### config.mk
export PLATFORM = asap7
export DESIGN_NAME = fifo_stream_reader
export DESIGN_NICKNAME = d
export VERILOG_FILES = /design/src/rtl/fifo_stream_reader.sv
export SDC_FILE = /design/constraint.sdc
export NUM_CORES = 1
export LEC_CHECK = 0
export BUFFER_PORTS_ARGS = -buffer_cell BUFx2_ASAP7_75t_R
export CAP_MARGIN = 20
export CORE_MARGIN = 1.5
export CORE_UTILIZATION = 58
export CORNER = BC
export CTS_BUF_LIST = BUFx8_ASAP7_75t_R
export DETAILED_ROUTE_END_ITERATION = 6
export MAX_ROUTING_LAYER = M5
export PLACE_DENSITY_LB_ADDON = 0.25
export SKIP_CTS_REPAIR_TIMING = 1
export SLEW_MARGIN = 20
export SYNTH_ARGS = -nofsm -noshare
export SYNTH_HDL_FRONTEND = slang
export SYNTH_SLANG_ARGS = --single-unit
### constraint.sdc
# times in ps, capacitances in fF
create_clock -name clk -period 280 [get_ports clk]
set_clock_uncertainty 15 [all_clocks]
set_input_delay 14 -clock clk [delete_from_list [all_inputs] [get_ports clk]]
set_output_delay 14 -clock clk [all_outputs]
set_load 2 [all_outputs]
### src/rtl/fifo_stream_reader.sv
// rtl/fifo_stream_reader.sv - pops a len-word burst from the FIFO read port onto a valid/ready stream
module fifo_stream_reader #(
    parameter int DATA_BUS_SIZE = 32,
    parameter int Data_Width    = DATA_BUS_SIZE,
    parameter int LEN_WIDTH     = 8
) (
    input  logic                  clk,
    input  logic                  rst,
    input  logic                  start,
    input  logic [LEN_WIDTH-1:0]  len,
    output logic                  busy,
    output logic                  done,
    output logic [LEN_WIDTH-1:0]  words_left,
    input  logic                  fifo_empt,
    output logic                  fifo_rd,
    input  logic [Data_Width-1:0] fifo_data,
    output logic                  out_valid,
    input  logic                  out_ready,
    output logic [Data_Width-1:0] out_data,
    output logic                  out_last
);

    typedef enum logic [1:0] {
        S_IDLE,
        S_READ,
        S_DONE
    } state_t;

    state_t                state;
    logic [1:0]            occ;
    logic                  inflight;
    logic [LEN_WIDTH-1:0]  issue_left;
    logic [Data_Width-1:0] buf0;
    logic [Data_Width-1:0] buf1;
    logic                  pop;

    assign out_valid = (occ != 2'd0);
    assign out_data  = buf0;
    assign out_last  = out_valid && (words_left == LEN_WIDTH'(1));
    assign pop       = out_valid && out_ready;

    // Reads already in flight count as buffer space taken, so the 2-entry buffer never overflows.
    assign fifo_rd = (state == S_READ) && (issue_left != '0) && !fifo_empt &&
                     (({1'b0, occ} + {2'b00, inflight}) < (3'd2 + {2'b00, pop}));

    always_ff @(posedge clk) begin
        if (!rst) begin
            state      <= S_IDLE;
            occ        <= 2'd0;
            inflight   <= 1'b0;
            issue_left <= '0;
            words_left <= '0;
            busy       <= 1'b0;
            done       <= 1'b0;
            buf0       <= '0;
            buf1       <= '0;
        end else begin
            inflight <= fifo_rd;
            if (fifo_rd)
                issue_left <= issue_left - LEN_WIDTH'(1);
            if (pop)
                words_left <= words_left - LEN_WIDTH'(1);

            // buf0 is the head; a capture lands behind whatever survives this cycle's pop.
            case ({inflight, pop})
                2'b10: begin
                    if (occ == 2'd0)
                        buf0 <= fifo_data;
                    else
                        buf1 <= fifo_data;
                    occ <= occ + 2'd1;
                end
                2'b01: begin
                    buf0 <= buf1;
                    occ  <= occ - 2'd1;
                end
                2'b11: begin
                    if (occ == 2'd1) begin
                        buf0 <= fifo_data;
                    end else begin
                        buf0 <= buf1;
                        buf1 <= fifo_data;
                    end
                end
                default: ;
            endcase

            case (state)
                S_IDLE: begin
                    done <= 1'b0;
                    if (start) begin
                        busy       <= 1'b1;
                        words_left <= len;
                        issue_left <= len;
                        if (len == '0) begin
                            state <= S_DONE;
                            done  <= 1'b1;
                        end else begin
                            state <= S_READ;
                        end
                    end
                end
                S_READ: begin
                    if (pop && (words_left == LEN_WIDTH'(1))) begin
                        state <= S_DONE;
                        done  <= 1'b1;
                    end
                end
                S_DONE: begin
                    done  <= 1'b0;
                    busy  <= 1'b0;
                    state <= S_IDLE;
                end
                default: state <= S_IDLE;
            endcase
        end
    end

endmodule

### asap7_excerpts/config.mk
# Some lines of asap7/config.mk
# The design's config.mk overrides what is set with ?=.
export DONT_USE_CELLS          = *x1p*_ASAP7* *xp*_ASAP7*
export DONT_USE_CELLS          += SDF* ICG*
export IO_PLACER_H             ?= M4
export IO_PLACER_V             ?= M5
export PLACE_DENSITY ?= 0.60
export MIN_ROUTING_LAYER       ?= M2
export MIN_CLK_ROUTING_LAYER   ?= M4
export MAX_ROUTING_LAYER       ?= M7
### asap7_excerpts/tech.lef
# Some lines of asap7/lef/asap7_tech_1x_201209.lef
LAYER M2
  TYPE ROUTING ;
  DIRECTION HORIZONTAL ;
  WIDTH 0.018 ;
  PITCH 0.045 0.036 ;
END M2
LAYER M3
  TYPE ROUTING ;
  DIRECTION VERTICAL ;
  PITCH 0.036 ;
  WIDTH 0.018 ;
END M3
LAYER M4
  TYPE ROUTING ;
  DIRECTION HORIZONTAL ;
  PITCH 0.048 ;
  WIDTH 0.024 ;
END M4
LAYER M5
  TYPE ROUTING ;
  DIRECTION VERTICAL ;
  PITCH 0.048 ;
  WIDTH 0.024 ;
END M5
LAYER M6
  TYPE ROUTING ;
  DIRECTION HORIZONTAL ;
  PITCH 0.064 ;
  WIDTH 0.032 ;
END M6
LAYER M7
  TYPE ROUTING ;
  DIRECTION VERTICAL ;
  PITCH 0.064 ;
  WIDTH 0.032 ;
  TYPE ROUTING ;
  DIRECTION VERTICAL ;
END M7
# Some lines of asap7/lef/asap7sc7p5t_28_R_1x_220121a.lef
SITE asap7sc7p5t
  CLASS CORE ;
  SIZE 0.054 BY 0.270 ;
END asap7sc7p5t
### asap7_excerpts/setRC.tcl
# Some lines of asap7/setRC.tcl
# Resistance in kohm and capacitance in fF, per um of wire. Final timing uses extracted values instead.
set_layer_rc -layer M2 -resistance 4.62311E-02 -capacitance 1.84542E-01
set_layer_rc -layer M3 -resistance 3.63251E-02 -capacitance 1.53955E-01
set_layer_rc -layer M4 -resistance 2.03083E-02 -capacitance 1.89434E-01
set_layer_rc -layer M5 -resistance 1.93005E-02 -capacitance 1.71593E-01
set_layer_rc -layer M6 -resistance 1.18619E-02 -capacitance 1.76146E-01
set_layer_rc -layer M7 -resistance 1.25311E-02 -capacitance 1.47030E-01
set_wire_rc -signal -resistance 3.23151E-02 -capacitance 1.73323E-01
set_wire_rc -clock -resistance 5.13971E-02 -capacitance 1.44549E-01
### asap7_excerpts/cells.lib
/* An excerpt, not the whole library; the values are those that the flow read. Cells: for some kinds
   of gate, the type with the most instances after synthesis. It also covers part of the worst setup
   path after layout. Delay tables are given for some arcs of that path. Units and nominal
   conditions, the same in each file, are given once. Everything else is left out. */
/* asap7/lib/NLDM/asap7sc7p5t_INVBUF_RVT_FF_nldm_220122.lib.gz */
library (asap7sc7p5t_INVBUF_RVT_FF_nldm_211120) {
  delay_model : table_lookup;
  capacitive_load_unit (1,ff);
  leakage_power_unit : "1pW";
  time_unit : "1ps";
  voltage_unit : "1V";
  input_threshold_pct_fall : 50;
  input_threshold_pct_rise : 50;
  nom_temperature : 0;
  nom_voltage : 0.77;
  output_threshold_pct_fall : 50;
  output_threshold_pct_rise : 50;
  slew_lower_threshold_pct_fall : 10;
  slew_lower_threshold_pct_rise : 10;
  slew_upper_threshold_pct_fall : 90;
  slew_upper_threshold_pct_rise : 90;
  operating_conditions (PVT_0P77V_0C) {
    process : 1;
    temperature : 0;
    voltage : 0.77;
  }
  lu_table_template (delay_template_7x7_x1) {
    variable_1 : input_net_transition;
    variable_2 : total_output_net_capacitance;
  }
  cell (INVx4_ASAP7_75t_R) {
    area : 0.08748;
    pin (Y) {
      direction : output;
      function : "!A";
      timing () {
        related_pin : "A";
        timing_sense : negative_unate;
        timing_type : combinational;
        cell_rise (delay_template_7x7_x1) {
          index_1 ("5, 10, 20, 40, 80, 160, 320");
          index_2 ("2.88, 5.76, 11.52, 23.04, 46.08, 92.16, 184.32");
          values ( \
            "4.96715, 6.92982, 10.8259, 18.5034, 33.8293, 64.4853, 125.813", \
            "6.37304, 8.66203, 12.5825, 20.2706, 35.6585, 66.3182, 127.541", \
            "8.36715, 11.3592, 15.9754, 23.7326, 39.1023, 69.7476, 131.038", \
            "11.0882, 15.041, 21.2557, 30.6438, 46.227, 76.6859, 138.175", \
            "14.8616, 20.26, 28.5078, 41.0482, 59.808, 90.3756, 151.454", \
            "20.4777, 27.5281, 38.6794, 55.2706, 80.6182, 118.057, 180.04", \
            "28.8855, 38.342, 52.9133, 75.3849, 109.397, 159.118, 234.231" \
          );
        }
      }
    }
    pin (A) {
      direction : input;
      capacitance : 2.5933;
    }
  }
}
/* asap7/lib/NLDM/asap7sc7p5t_OA_RVT_FF_nldm_211120.lib.gz */
library (asap7sc7p5t_OA_RVT_FF_nldm_211120) {
  cell (OA211x2_ASAP7_75t_R) {
    area : 0.11664;
    leakage_power () {
      value : 109.87;
    }
    pin (Y) {
      direction : output;
      function : "(A1 * B * C) + (A2 * B * C)";
    }
    pin (A1) {
      direction : input;
      capacitance : 0.541166;
    }
    pin (A2) {
      direction : input;
      capacitance : 0.570419;
    }
    pin (B) {
      direction : input;
      capacitance : 0.437017;
    }
    pin (C) {
      direction : input;
      capacitance : 0.447261;
    }
  }
}
/* asap7/lib/NLDM/asap7sc7p5t_SIMPLE_RVT_FF_nldm_211120.lib.gz */
library (asap7sc7p5t_SIMPLE_RVT_FF_nldm_250407) {
  lu_table_template (delay_template_7x7) {
    variable_1 : input_net_transition;
    variable_2 : total_output_net_capacitance;
  }
  cell (NAND2x1_ASAP7_75t_R) {
    area : 0.08748;
    cell_leakage_power : 73.0228;
    leakage_power () {
      value : 73.0228;
    }
    pin (Y) {
      direction : output;
      function : "(!A) + (!B)";
    }
    pin (A) {
      direction : input;
      capacitance : 1.07898;
    }
    pin (B) {
      direction : input;
      capacitance : 1.08055;
    }
  }
  cell (OR4x1_ASAP7_75t_R) {
    area : 0.10206;
    pin (Y) {
      direction : output;
      function : "(A) + (B) + (C) + (D)";
      timing () {
        related_pin : "D";
        timing_sense : positive_unate;
        timing_type : combinational;
        cell_fall (delay_template_7x7) {
          index_1 ("5, 10, 20, 40, 80, 160, 320");
          index_2 ("0.72, 1.44, 2.88, 5.76, 11.52, 23.04, 46.08");
          values ( \
            "25.4774, 28.3551, 33.0621, 40.9857, 55.1036, 82.0395, 135.341", \
            "26.2724, 29.148, 33.85, 41.7729, 55.8902, 82.8226, 136.125", \
            "27.7786, 30.6621, 35.3639, 43.2724, 57.4055, 84.3501, 137.654", \
            "30.1552, 33.0999, 37.8695, 45.8455, 59.9948, 86.9274, 140.229", \
            "33.5614, 36.5843, 41.473, 49.6212, 63.9987, 91.0379, 144.367", \
            "39.403, 42.5948, 47.7187, 56.1561, 70.6351, 97.8213, 151.307", \
            "50.4451, 53.9127, 59.4377, 68.282, 83.3181, 110.779, 164.325" \
          );
        }
      }
    }
    pin (A) {
      direction : input;
      capacitance : 0.65693;
    }
    pin (B) {
      direction : input;
      capacitance : 0.613645;
    }
    pin (C) {
      direction : input;
      capacitance : 0.612334;
    }
    pin (D) {
      direction : input;
      capacitance : 0.630443;
    }
  }
}
/* asap7/lib/NLDM/asap7sc7p5t_SEQ_RVT_FF_nldm_220123.lib */
library (asap7sc7p5t_SEQ_RVT_FF_nldm_220123) {
  lu_table_template (delay_template_7x7) {
    variable_1 : input_net_transition;
    variable_2 : total_output_net_capacitance;
  }
  cell (DFFHQNx1_ASAP7_75t_R) {
    area : 0.2916;
    leakage_power () {
      value : 150.698;
    }
    pin (QN) {
      direction : output;
      function : "IQN";
      timing () {
        related_pin : "CLK";
        timing_sense : non_unate;
        timing_type : rising_edge;
        cell_rise (delay_template_7x7) {
          index_1 ("5, 10, 20, 40, 80, 160, 320");
          index_2 ("0.72, 1.44, 2.88, 5.76, 11.52, 23.04, 46.08");
          values ( \
            "33.7549, 37.0862, 42.5329, 51.6495, 67.6078, 98.0141, 158.312", \
            "35.3278, 38.6193, 44.0722, 53.2093, 69.1807, 99.5755, 159.863", \
            "37.8917, 41.225, 46.6707, 55.7888, 71.7458, 102.15, 162.447", \
            "41.5975, 44.9369, 50.3807, 59.4977, 75.4545, 105.863, 166.15", \
            "46.4214, 49.7606, 55.2055, 64.3239, 80.2705, 110.691, 170.977", \
            "52.6827, 56.0193, 61.4665, 70.5944, 86.5556, 116.977, 177.287", \
            "60.1412, 63.481, 68.9239, 78.0464, 94.0076, 124.42, 184.711" \
          );
        }
      }
    }
    pin (CLK) {
      direction : input;
      capacitance : 0.52201;
    }
    pin (D) {
      direction : input;
      capacitance : 0.62135;
    }
    ff (IQN,IQNN) {
      clocked_on : "CLK";
      next_state : "!D";
    }
  }
}
# Use of the excerpt's cells after synthesis
# synth_cells_by_type
lib_cell,count,area_um2
DFFHQNx1,87,25.369
OA211x2,67,7.815
NAND2x1,66,5.774
OR4x1,3,0.306
INVx4,1,0.087
other types (25),265,23.066
all cells,489,62.417

# Cell delays on the worst setup path of the routed design
# With extracted wires. A load is pins plus wire; the timer also models wire resistance, so a delay can differ from the table's value at that load.
# layout_launch
kind,register -> output
launch_clock_arrival_ps,40.1
# layout_arcs
lib_cell,arc,edge_in_out,wire_delay_in_ps,input_transition_ps,fanout,output_load_fF,arc_delay_ps,t_out_ps
DFFHQNx1,CLK to QN,rise to rise,0.0,13.2,7,6.43,55.5,95.6
AOI21x1,A1 to Y,rise to fall,0.8,47.1,2,2.02,17.3,113.7
OR4x1,D to Y,fall to fall,0.2,21.6,2,2.50,34.1,148.0
OR3x2,B to Y,fall to fall,0.3,20.0,7,7.25,36.6,184.9
INVx4,A to Y,fall to rise,0.2,26.0,15,11.52,16.8,202.0
BUFx2,A to Y,rise to rise,2.0,24.7,1,2.19,19.1,223.1
# layout_path_end
arrival_time_ps,223.3
required_ps,251.0
slack_ps,27.7

==> run metrics <==
length in cells of the worst reg-to-reg path=6; biggest area consumer among synthesized cells=DFFHQNx1; transition at the pin with the smallest max-transition slack=between 90 and 100 ps; Core ar.=slightly above 100 µm²; relative contribution of sequential cells to total power=approximately 47%; final net count=between 600 and 700; vias per inst=~6.7; biggest fanout along the worst timing path=15; mean routed wirelength per cell=between 1.5 and 2 µm; Crit path arrival time=~220 ps; critical path class=flip-flop to primary output; global-route congestion overflow total=0; Worst R2R Setup Slack=approximately 44 ps; count of placed standard cells including taps=between 600 and 700; Root Driver=BUFx8; RR Startpoint=occ[1]; CTS tree=done; cts bufs inserted=9; Port Buffers=89; HPWL Detailed=between 800 and 900 µm; total power density per cell area=~15000 nW/µm²; IR Drop Worst-Case VDD=about 0.0063 V; switching share of total power=~27%; worst hold path type=input port to flip-flop; number of max-slew violations in the final report=0; effective utilization at floorplan=60.6%; clock transition at the register clock pins on the worst setup and hold paths after CTS=approximately 14 ps; final weighted congestion of routability-driven global placement=~0.55; Max Clock Freq=~4000 MHz; nature of the critical path startpoint=flip-flop; clock sink count=87; count of nets left with antenna violations after detail routing=0; power dissipated by switching net loads=311 µW; worst relative slew slack=between 70% and 80%; Critical Path Start=inflight; wire length reported by the detailed router=1.25 mm; slack of the critical path=27.7 ps; I/O pin cnt=90; required time of the critical path=about 250 ps; Total GRT Usage=between 10% and 20%; count of distinct cell types in the synthesized netlist=30; vias in the first global route=4205; number of violations of the max-capacitance limit=0; top cells by area in the synthesized netlist=DFFHQNx1 (41%), OA211x2 (13%), NAND2x1 (9.3%); most numerous cell in the Yosys netlist=DFFHQNx1; PnR Total Power=between 1 and 1.5 mW; sum of negative setup slack=0 ps; sequential fraction of the synthesis area=40.6%; timing endpoint of the critical path=fifo_rd; number of cell rows=37; Iter 0 DRT Violations=150; count of mapped cells out of synthesis=between 400 and 500; number of antenna cells inserted=0; RSZ-0062 raised after global routing=false; setup violation total in the final timing report=0; largest net degree at the start of global routing=44; Post-Synthesis Net Count=~530; routed via count=slightly below 5k; result of the run=completed; Internal Dissipation=826 µW; total leakage power=about 52 nW; post-synth design cell area=62.4 µm²; clock period minus final worst setup slack=252 ps; setup slack after placement=around 47 ps; worst-case clock buffer depth=2; fraction of final layout cells sized beyond drive strength 1=53.2%; most used flip-flop cell after synthesis=DFFHQNx1; power share of the clock group=a little under a third; count of final hold-check violations=0; post-synthesis register bit count=between 80 and 90; horizontal die dimension=13.4 µm; clock insertion delay at the later pin of the skew report=just over 40 ps; area share of the largest cell type after synthesis=around two fifths; die area=about 180 µm²; first-pass GRT wire length=~1.9 mm; period utilisation layout=90.1%; mean area per synthesized cell=roughly 0.13 µm²; layout overhead on the synthesized area=24.1%; worst hold stages=4; endpoint class of the critical path=primary output; # DRC=0; capturing point of the worst reg2reg path=out_data[3]; TritonRoute pass-1 iters=3; Yosys warning total=1; die height=13.4 µm; Finished Layout Cells=~700; maximum level of the CTS H-tree=3; proportion of synthesized flip-flops having asynchronous set or reset=0%; combinational power share=approximately 22%; most used standard cells in the synthesized netlist=DFFHQNx1 (87), OA211x2 (67), NAND2x1 (66), INVx1 (57), OA21x2 (42)
routing by layer:
layer / GRT usage [%] / wire length, µm / vias to the layer above
M7: - / 0 / -
M6: - / 0 / 0
M5: 3.22 / 58 / 0
M4: 1.99 / 99 / 57
M3: 14.3 / 577 / 276
M2: 19.1 / 510 / 2560
M1: - / - / 1966
flip-flops by register name, summed over array words and instances, names as in the netlist:
register and flops:
out_data 32, state 2, busy 1, words_left 8, buf1 32, occ 2
done 1, issue_left 8, inflight 1
power groups by stage:
stage / sequential [mW] / clock (mW) / combinational, mW
final: 0.534 / 0.359 / 0.244
after global routing: 0.535 / 0.375 / 0.256
after CTS: 0.534 / 0.361 / 0.220
after detailed placement: 0.549 / 0 / 0.219
after global placement: 0.549 / 0 / 0.217
after floorplan: 0.545 / 0 / 0.179
worst max-delay path: stages, from the launching register on:
cell and delay (ps):
DFFHQNx1 56, AOI21x1 17, OR4x1 34, OR3x2 37
INVx4 17, BUFx2 19
metrics by stage:
stage / util [%] / hold slack, ps / cell area (µm²)
2_1_floorplan: - / 9.89 / 62.4
3_3_place_gp: 67.2 / 22.6 / 69.3
3_5_place_dp: 67.2 / 22.6 / 69.3
4_1_cts: 69.4 / -22.3 / 71.5
5_1_grt: 75.2 / 0.361 / 77.4
6_report: 75.2 / 2.11 / 77.4
cells by family (layout without fill, tap and decap cells):
family	count (synthesis)	after routing	synth area share, %
AND/OR/NAND/NOR	168	168	24.8
AO/OA/AOI/OAI	132	132	23.7
buffers and inverters	95	253	9.11
flip-flops	87	87	40.6
XOR/XNOR	7	7	1.80
worst min-delay path by stage:
| stage | start | endpoint | slack, ps |
|---|---|---|---|
| final | fifo_data[27] | buf1[27] | 2 |
| after global routing | fifo_data[27] | buf1[27] | 0.4 |
| after CTS | fifo_data[27] | buf1[27] | -22 |
| after detailed placement | fifo_data[5] | buf1[5] | 23 |
| after global placement | fifo_data[25] | buf1[25] | 23 |
| after floorplan | rst | state[0] | 10 |
cell type report:
cell class,count,area [µm²]
fill,515,25.6
multi-input combinational,307,31.4
clock buffer,11,1.92
inverter,58,2.58
tap,74,2.16
sequential,87,25.4
timing repair buffer,180,13.7
clock inverter,4,0.365
cells in the final DEF, fill, tap and decap left out, types with 2 or more instances in the layout:
cell,synthesis,layout
OA211x2,67,67
BUFx3,5,3
AOI21x1,3,3
NOR2x1,40,40
AO21x1,10,9
AND4x1,7,7
OR3x1,5,5
AO221x2,4,4
OR4x1,3,3
AO32x1,4,4
INVx1,57,57
BUFx2,29,170
XNOR2x2,7,7
INVx4,1,2
DFFHQNx1,87,87
AND2x2,14,14
NAND2x1,66,66
AOI211x1,2,2
OA21x2,42,42
AND4x2,7,7
BUFx6f,2,7
BUFx8,0,11
OR2x2,3,3
AND3x1,17,17
(Power assumes the default switching activity.)
